[config.mk]
export PLATFORM = asap7
export DESIGN_NAME = mux_8_1_rr_scheduler
export DESIGN_NICKNAME = d
export VERILOG_FILES = /design/src/rtl/mux_sched_pkg.sv /design/src/rtl/rr_priority_picker.sv /design/src/rtl/mux_8_1_rr_scheduler.sv
export SDC_FILE = /design/constraint.sdc
export NUM_CORES = 1
export LEC_CHECK = 0
export ABC_AREA = 0
export ABC_CLOCK_PERIOD_IN_PS = 350
export BUFFER_PORTS_ARGS = -buffer_cell BUFx4_ASAP7_75t_R
export CAP_MARGIN = 30
export CORE_ASPECT_RATIO = 0.7
export CORE_MARGIN = 1
export CORE_UTILIZATION = 40
export CORNER = BC
export CTS_CLUSTER_DIAMETER = 25
export DETAILED_ROUTE_END_ITERATION = 10
export PLACE_DENSITY_LB_ADDON = 0.05
export SETUP_SLACK_MARGIN = 20.0
export SKIP_CTS_REPAIR_TIMING = 1
export SLEW_MARGIN = 10
export SYNTH_ARGS = -nofsm -noshare
export SYNTH_HDL_FRONTEND = slang
export SYNTH_SLANG_ARGS = --single-unit
export TNS_END_PERCENT = 5
[constraint.sdc]
# times in ps, capacitances in fF
create_clock -name Clock_In -period 350 [get_ports Clock_In]
set_clock_uncertainty 15 [all_clocks]
set_input_delay 17.5 -clock Clock_In [delete_from_list [all_inputs] [get_ports Clock_In]]
set_output_delay 17.5 -clock Clock_In [all_outputs]
set_load 5 [all_outputs]
[src/rtl/mux_sched_pkg.sv]
// mux_sched_pkg: shared sizes, state encoding and counter-width helper for the 8:1 mux scheduler
package mux_sched_pkg;
    localparam int NUM_REQ = 8;
    localparam int SEL_W = 3;
    typedef enum logic [1:0] {IDLE = 2'd0, GRANT = 2'd1, GAP = 2'd2} state_e;
    // Bits needed to count 0..n-1, never less than one
    function automatic int cnt_w(input int n);
        return (n <= 2) ? 1 : $clog2(n);
    endfunction
endpackage

[src/rtl/rr_priority_picker.sv]
// rr_priority_picker: combinational round-robin pick of the first request at or above the pointer
module rr_priority_picker
    import mux_sched_pkg::*;
(
    input  logic [NUM_REQ-1:0] req_i,
    input  logic [SEL_W-1:0]   ptr_i,
    output logic               valid_o,
    output logic [SEL_W-1:0]   idx_o
);
    logic [NUM_REQ-1:0] rot;
    logic [SEL_W-1:0]   off;
    // Rotate so the pointer lands on bit 0, then find the lowest set bit
    always_comb begin
        rot = '0;
        off = '0;
        for (int i = 0; i < NUM_REQ; i++) rot[i] = req_i[ptr_i + SEL_W'(i)];
        for (int i = NUM_REQ - 1; i >= 0; i--) if (rot[i]) off = SEL_W'(i);
    end
    assign valid_o = |req_i;
    assign idx_o = ptr_i + off;
endmodule

[src/rtl/mux_8_1_rr_scheduler.sv]
// mux_8_1_rr_scheduler: round-robin owner of a shared 8:1 mux with bounded bursts and turnaround gaps
module mux_8_1_rr_scheduler
    import mux_sched_pkg::*;
#(
    parameter int MAX_BURST  = 16,
    parameter int GAP_CYCLES = 1
) (
    input  logic               Clock_In,
    input  logic               Reset_In,
    input  logic [NUM_REQ-1:0] Request_In,
    output logic [NUM_REQ-1:0] Grant_Out,
    output logic [SEL_W-1:0]   Select_Out,
    output logic               Enable_Out,
    output logic               Grant_Done_Out,
    output logic               Busy_Out
);
    localparam int BW = cnt_w(MAX_BURST);
    localparam int GW = cnt_w(GAP_CYCLES);
    localparam logic [BW-1:0] BURST_LAST = BW'(MAX_BURST - 1);
    localparam logic [GW-1:0] GAP_LAST = GW'((GAP_CYCLES == 0) ? 0 : GAP_CYCLES - 1);

    state_e             state_q;
    logic [NUM_REQ-1:0] grant_q;
    logic [SEL_W-1:0]   sel_q;
    logic [SEL_W-1:0]   ptr_q;
    logic [BW-1:0]      burst_q;
    logic [GW-1:0]      gap_q;
    logic               en_q;
    logic               done_q;
    logic               busy_q;
    logic               pick_valid;
    logic [SEL_W-1:0]   pick_idx;

    rr_priority_picker u_picker (
        .req_i   (Request_In),
        .ptr_i   (ptr_q),
        .valid_o (pick_valid),
        .idx_o   (pick_idx)
    );

    // Scheduler FSM; every output is a register updated alongside the state
    always_ff @(posedge Clock_In or posedge Reset_In) begin
        if (Reset_In) begin
            state_q <= IDLE;
            grant_q <= '0;
            sel_q   <= '0;
            ptr_q   <= '0;
            burst_q <= '0;
            gap_q   <= '0;
            en_q    <= 1'b0;
            done_q  <= 1'b0;
            busy_q  <= 1'b0;
        end else begin
            done_q <= 1'b0;
            case (state_q)
                IDLE: if (pick_valid) begin
                    state_q <= GRANT;
                    grant_q <= NUM_REQ'(1) << pick_idx;
                    sel_q   <= pick_idx;
                    en_q    <= 1'b1;
                    busy_q  <= 1'b1;
                    burst_q <= '0;
                end
                GRANT: if (!Request_In[sel_q] || burst_q == BURST_LAST) begin
                    grant_q <= '0;
                    en_q    <= 1'b0;
                    done_q  <= 1'b1;
                    ptr_q   <= sel_q + 1'b1;
                    if (GAP_CYCLES > 0) begin
                        state_q <= GAP;
                        gap_q   <= '0;
                    end else begin
                        state_q <= IDLE;
                        busy_q  <= 1'b0;
                    end
                end else begin
                    burst_q <= burst_q + 1'b1;
                end
                GAP: if (gap_q == GAP_LAST) begin
                    state_q <= IDLE;
                    busy_q  <= 1'b0;
                end else begin
                    gap_q <= gap_q + 1'b1;
                end
                default: state_q <= IDLE;
            endcase
        end
    end

    assign Grant_Out      = grant_q;
    assign Select_Out     = sel_q;
    assign Enable_Out     = en_q;
    assign Grant_Done_Out = done_q;
    assign Busy_Out       = busy_q;
endmodule
==> impl_metrics.toml, run 1 <==
[grt]
grt_max_degree = 28
grt_usage_pct = 6.27
grt_pass1_wl_um = 818
grt-ovfl-total = 0
grt_pass1_vias = 1685

[sta]
setup_violations = 0
min_period_ps = 346
hold_viol = 0
timing.fmax_mhz = 2890
slew_violations = 0
setup-tns-final_ps = 0
period_share_pct = 99.0
grt_setup_unrepaired = "yes"
relSlewSlack_pct = 55.5
tightest_slew_ps = 142

[yosys]
syn_area_per_cell_um2 = 0.132
synthTopCellsByCount = "INVx1 (30), DFFASRHQNx1 (23), OA211x2 (22)"
synth_area_leaders = "DFFASRHQNx1 (33%), OA211x2 (9.8%), NAND2x1 (6.7%)"
post-synth-top-area-fraction_pct = 33.3
synth_seq_cells = 23
synth_cells = 199
synth_top_area_cell = "DFFASRHQNx1"
synth_flop_cell = "DFFASRHQNx1"
yosysWarnings = 1
yosys.cell_count.top_type = "INVx1"
ys_types = 32
ys_seq_area_share_pct = 33.3
postSynth.asyncResetShare_pct = 100
syn_area_um2 = 26.2

[clocking]
numCtsBuffers = 3
cts_tree = "built"
cts_root_buf = "BUFx2"
clockBufferDepth = 2
cts.htree.levels = 1
cts.sinks = 23
clk_latency_ps = 37
cts.clk_slew.worst_paths_ps = 29

[setup_path]
worstPathRequired_ps = 369
cp.arrival_ps = 365
worstPathCellList = "BUFx6f, NAND2x1, OA211x2, OA21x2, OR2x2, OA211x2, AOI211x1, NOR2x1, FAx1, XNOR2x2, XNOR2x1, OA211x2, AO32x2"
cp-startpoint = "ptr_q[1]"
path_delay_family = "compound AO/OA/AOI/OAI gates"
critical_path.most_common_cell = "OA211x2"
cpPeakStageDelay_ps = 50
r2r_start = "ptr_q[1]"
crit_path_start_kind = "flip-flop"
crit_path_end_kind = "flip-flop"
cp_slowest_cell = "DFFASRHQNx1"
critPathKind = "flip-flop to flip-flop"
path_max_fanout = 14
crit_buf_inv = 1

[floorplan]
die_area_um2 = 102
rows = 24
ios = 24
start_util_pct = 42.1
core_um2 = 62.3
fp.dieH_um = 8.77
chipWidth_um = 11.7

[flow_run]
cap_viol_max_count = 0

[detailed_routing]
drc = 0
dr.pass1.iters = 3
post_drt_wl_per_cell_um = 1.78
vias = 1960
drt_wl_total_um = 530
vias_per_cell = 6.58
drt_iter0_drc = 38
postRouteAntennaNets = 0

[min_path]
hp-class = "primary input to asynchronous set/reset pin"

[cells_and_area]
final-seq-area_um2 = 8.72
drive_above_1_share_pct = 41.2
final_nets = 262
area_growth_pct = 19.4
n_antenna_cell = 0
n_fill_cell = 343
multi_input_area_um2 = 15.0

[placement]
globalplace.congestion = 0.587
dp_hpwl_um = 420
port_buffers = 23

[outcome]
status = "finished clean"
[flip-flops by register name, indices dropped and copies added (netlist names)]
register,cells
Busy_Out,1
Enable_Out,1
Grant_Done_Out,1
Grant_Out,8
Select_Out,3
burst_q,4
ptr_q,3
state_q,2
[stage by stage]
step                      setup slack, ps  instance area, um2  util, %  hold WS, ps  instances
after floorplan                      8.50                27.2        -         20.3        221
after global placement               8.11                30.6     49.2         23.2        293
after detailed placement             7.94                30.6     49.2         23.3        293
after CTS                            3.98                31.1     49.9         2.93        297
after global routing                -1.77                31.3     50.3         2.75        298
final                                3.65                31.3     50.3         1.70        298
[layer usage]
metal | vias to the layer above | GRT usage, % | part of all wire [%] | routed length, um
M7 | - | 0 | 0 | 0
M6 | 0 | 0 | 0 | 0
M5 | 0 | 0.995 | 1.7 | 9
M4 | 10 | 3.03 | 11 | 57
M3 | 106 | 10.0 | 40 | 214
M2 | 1083 | 16.7 | 47 | 248
M1 | 761 | - | - | -
[cell families (layout without fill, tap and decap cells)]
logic type               after synthesis  after routing  share of synthesized area [%]
AO/OA/AOI/OAI                         65             65                           28.7
XOR/XNOR                              13             13                           8.29
adder cells (fa/ha/maj)                1              1                          0.779
buffers and inverters                 39             68                           9.40
flip-flops                            23             23                           33.3
other                                  1             23                          0.167
AND/OR/NAND/NOR                       57             57                           19.4
[cells in the final DEF, fill, tap and decap left out, drive strengths merged]
master     instances
BUF               36
INV               32
DFFASRHQN         23
TIEHI             23
OA211             22
NAND2             20
OA21              16
OR3               13
XNOR2             12
AO32               8
AND2               7
AO21               7
NOR2               6
OR2                4
OAI21              4
OAI22              3
AND4               3
AND3               2
OR4                2
AOI21              2
XOR2               1
AOI211             1
AO211              1
OA222              1
FA                 1
[final timing paths]
check	slack [ps]	end	depth (start not counted)
setup / recovery	4	Grant_Out[3]	13
setup reg to reg	4	Grant_Out[3]	13
hold reg to reg	24	burst_q[3]	1
max in group asynchronous	294	state_q[0]	2
min in group Clock_In	22	Select_Out[2]	4
hold / removal	2	Grant_Out[4]	2
[layout make-up]
cell class	instances	share of cell area, %
clock buffers	4	1.44
inverters	32	4.61
multi-input cells	136	47.9
flip-flops and latches	23	27.9
well taps	48	4.47
tie cells	23	3.21
repair buffers	32	10.5
[worst register-to-register path, delay by kind of cell, from the launching register on]
family / cells / stage delay [ps]
and+or+nand+nor: 3 / 45
buffers and inverters: 1 / 21
adders and majority gates: 1 / 18
DFF: 1 / 50
AOI/OAI and AO/OA: 6 / 148
xor gates and xnor gates: 2 / 47
Power of run 1 is not shown: default switching activity piles up to over one toggle a cycle in this logic, so the estimate is an artifact.
==> inputs of run 2 (changes only) <==
--- a/config.mk
+++ b/config.mk
@@ -11,7 +11,7 @@
 export CAP_MARGIN = 30
 export CORE_ASPECT_RATIO = 0.7
 export CORE_MARGIN = 1
-export CORE_UTILIZATION = 40
+export CORE_UTILIZATION = 53
 export CORNER = BC
 export CTS_CLUSTER_DIAMETER = 25
 export DETAILED_ROUTE_END_ITERATION = 10
==> impl_metrics.toml, run 2 (synthesized netlist as in run 1, its figures left out) <==
[flow_run]
cap_viol_max_count = 0

[clocking]
cts_root_buf = "BUFx2"
cts_tree = "built"
cts.clk_slew.worst_paths_ps = 29
clockBufferDepth = 2
numCtsBuffers = 3
clk_latency_ps = 36
cts.htree.levels = 1
cts.sinks = 23

[setup_path]
reg2reg_slack_ps = -2
r2r.worst_path.cells = 13
path_max_fanout = 15
worstPathRequired_ps = 369
crit_path_start_kind = "flip-flop"
cp-startpoint = "ptr_q[1]"
r2r_start = "ptr_q[1]"
crit_path_end_kind = "flip-flop"
reg2reg_to = "Grant_Out[3]"
cp.arrival_ps = 371
crit_end = "Grant_Out[3]"
critPathKind = "flip-flop to flip-flop"

[detailed_routing]
postRouteAntennaNets = 0
drc = 0
dr.pass1.iters = 4
drt_wl_total_um = 508
vias = 1986
vias_per_cell = 6.87
dr_wl_m4_um = 71
wl_m2_um = 201
drt_iter0_drc = 68
post_drt_wl_per_cell_um = 1.76
dr_wl_m3_um = 226

[outcome]
status = "complete, but fails checks"
violations = "setup timing"

[floorplan]
ios = 24
start_util_pct = 55.2
core_um2 = 47.5
fp.dieH_um = 7.88
chipWidth_um = 10.4
rows = 21
die_area_um2 = 82.0

[cells_and_area]
post-route-util_pct = 65.1
drive_above_1_share_pct = 40.5
mostFrequentLayoutCells = "INVx1 (29), BUFx4 (24), DFFASRHQNx1 (23), TIEHIx1 (23), OA211x2 (22)"
n_antenna_cell = 0
area_growth_pct = 17.9
final_common_cell = "INVx1"
n_fill_cell = 265
largest_reg_flops = 8
final_nets = 259

[grt]
grt_usage_pct = 7.76
grt_max_degree = 31
grt_pass1_vias = 1803
grt-ovfl-total = 0
grt_pass1_wl_um = 830

[sta]
timing.fmax_mhz = 2840
tightest_slew_ps = 147
period_share_pct = 101
slew_violations = 0
setup_violations = 2
grt_setup_unrepaired = "yes"
relSlewSlack_pct = 54.0
hold_viol = 0
min_period_ps = 352
layout_setup_ws_ps = -1.76

[placement]
port_buffers = 23
dp_hpwl_um = 400
globalplace.congestion = 0.553

[min_path]
hp-class = "primary input to asynchronous set/reset pin"
## run 2: per-layer routing
layer	GRT usage [%]	part of all wire, %
M2	19.1	40
M3	14.4	44
M4	3.58	14
M5	0.816	1.6
M6	0	0
M7	0	0
## run 2: final cells by class
type / count / area [um2] / area share (%)
sequential: 23 / 8.72 / 28.2
tie: 23 / 1.01 / 3.26
clock buffer: 4 / 0.452 / 1.46
timing repair buffer: 29 / 3.06 / 9.91
tap: 42 / 1.22 / 3.96
inverter: 32 / 1.44 / 4.67
multi-input combinational: 136 / 15.0 / 48.5
## run 2: critical path, cell delays in order, from the launching register on
cell	delay, ps
DFFASRHQNx1	50
BUFx10	23
NAND2x1	9
OA211x2	28
OA21x2	21
OR2x2	20
OA211x2	28
AOI211x1	16
NOR2x1	13
FAx1	19
XNOR2x2	30
XNOR2x1	17
OA211x2	32
AO32x2	26
## run 2: how the worst min path moves through the flow
stage,depth (start not counted),slack (ps),to
floorplan,1,20,Busy_Out
global placement,1,23,Enable_Out
detailed placement,1,23,burst_q[3]
CTS,2,2,Grant_Out[4]
global route,2,5,Grant_Out[5]
finish,2,0.1,Grant_Out[0]
## run 2: through the flow
step / hold slack (ps) / cell area [um2] / TNS, ps / setup slack (ps) / instances
final: 0.125 / 30.9 / -3.39 / -1.76 / 289
after global routing: 4.58 / 30.9 / -22.2 / -6.95 / 289
after CTS: 2.36 / 30.7 / 0 / 0.210 / 288
after detailed placement: 23.5 / 30.2 / 0 / 1.57 / 284
after global placement: 23.1 / 30.2 / 0 / 7.70 / 284
after floorplan: 20.3 / 27.2 / 0 / 8.50 / 221
Power of run 2 is left out for the same reason.
==> inputs of run 3 (changes only) <==
--- a/config.mk
+++ b/config.mk
@@ -7,7 +7,7 @@
 export LEC_CHECK = 0
 export ABC_AREA = 0
 export ABC_CLOCK_PERIOD_IN_PS = 350
-export BUFFER_PORTS_ARGS = -buffer_cell BUFx4_ASAP7_75t_R
+export BUFFER_PORTS_ARGS = -buffer_cell BUFx2_ASAP7_75t_R
 export CAP_MARGIN = 30
 export CORE_ASPECT_RATIO = 0.7
 export CORE_MARGIN = 1
==> impl_metrics.toml, run 3 (synthesized netlist as in run 1, its figures left out) <==
[setup_path]
critPathKind = "flip-flop to flip-flop"
crit_path_start_kind = "flip-flop"
crit_path_end_kind = "flip-flop"
cp.arrival_ps = 372
path_max_fanout = 30
worstPathRequired_ps = 369
reg2reg_slack_ps = -3

[floorplan]
start_util_pct = 55.2
fp.dieH_um = 7.88
die_area_um2 = 82.0
chipWidth_um = 10.4
rows = 21
ios = 24
core_um2 = 47.5

[cells_and_area]
mostFrequentLayoutCells = "INVx1 (30), BUFx2 (27), DFFASRHQNx1 (23), TIEHIx1 (23), OA211x2 (22)"
n_antenna_cell = 0
final_nets = 259
post-route-util_pct = 63.6
area_growth_pct = 15.1
fin_area_um2 = 30.2
final_common_cell = "INVx1"
largest_reg_flops = 8
drive_above_1_share_pct = 40.5

[detailed_routing]
vias_per_cell = 6.74
vias = 1949
post_drt_wl_per_cell_um = 1.71
dr.pass1.iters = 3
drc = 0
postRouteAntennaNets = 0
drt_iter0_drc = 46
drt_wl_total_um = 495

[outcome]
status = "complete, but fails checks"
violations = "setup timing"

[sta]
setup-tns-final_ps = -6.05
timing.fmax_mhz = 2830
layout_setup_ws_ps = -3.23
slew_violations = 0
tightest_slew_ps = 143
min_period_ps = 353
period_share_pct = 101
grt_setup_unrepaired = "yes"
relSlewSlack_pct = 55.4
hold_viol = 0
setup_violations = 3

[grt]
grt-ovfl-total = 0
grt_usage_pct = 7.54
grt_max_degree = 31
grt_pass1_wl_um = 804
grt_pass1_vias = 1773

[flow_run]
cap_viol_max_count = 0

[clocking]
cts_root_buf = "BUFx2"
cts.sinks = 23
numCtsBuffers = 3
cts_tree = "built"
cts.clk_slew.worst_paths_ps = 29
clockBufferDepth = 2
cts.htree.levels = 1
clk_latency_ps = 36

[placement]
port_buffers = 23
dpl_cell_area_um2 = 29.5
globalplace.congestion = 0.580
dp_hpwl_um = 407

[min_path]
hp-class = "primary input to asynchronous set/reset pin"
run 3: changes by cell type in the layout (fill, tap and decap cells not counted):
cell and delta:
BUFx2 +24, BUFx4 -24, BUFx3 +1, BUFx6f -1
INVx1 +1, INVx2 -1, NAND2x1 -1, NAND2x2 +1
run 3: per-layer routing:
layer,wire length (um),global-route usage (%)
M7,0,0
M3,220,14.2
M6,0,0
M4,57,3.19
M2,208,18.7
M5,9,0.816
run 3: layout make-up:
class / instances / area, um2
Tie cell: 23 / 1.01
Multi-Input combinational cell: 136 / 15.0
Tap cell: 42 / 1.22
Sequential cell: 23 / 8.72
Fill cell: 272 / 17.3
Clock buffer: 4 / 0.452
Timing Repair Buffer: 29 / 2.30
Inverter: 32 / 1.43
run 3: metrics by stage:
stage          std cells  hold slack, ps  setup slack [ps]
2_1_floorplan        221            20.3              8.50
3_3_place_gp         284            23.1              8.33
3_5_place_dp         284            23.6              1.68
4_1_cts              288           -2.51             -1.51
5_1_grt              289            9.81             -8.67
6_report             289            9.12             -3.23
run 3: path summary, 6_finish.rpt:
| check | startpoint | endpoint | depth (start not counted) |
|---|---|---|---|
| worst max-delay path | ptr_q[1] | Grant_Out[1] | 13 |
| worst min-delay path | Reset_In | Grant_Out[0] | 3 |
| worst max register to register | ptr_q[1] | Grant_Out[1] | 13 |
| worst min register to register | burst_q[3] | burst_q[3] | 1 |
| max in group asynchronous | Reset_In | Select_Out[0] | 3 |
| min in group Clock_In | Request_In[5] | Select_Out[2] | 4 |
run 3: critical path: stages, from the launching register on:
cell and delay (ps):
DFFASRHQNx1 46, BUFx10 23, NAND2x2 8, OA211x2 28
OA21x2 21, OR2x2 20, OA211x2 28, AOI211x1 16
NOR2x1 13, FAx1 19, XNOR2x2 30, XNOR2x1 17
OA211x2 32, AO32x2 26
Power of run 3 is left out for the same reason.
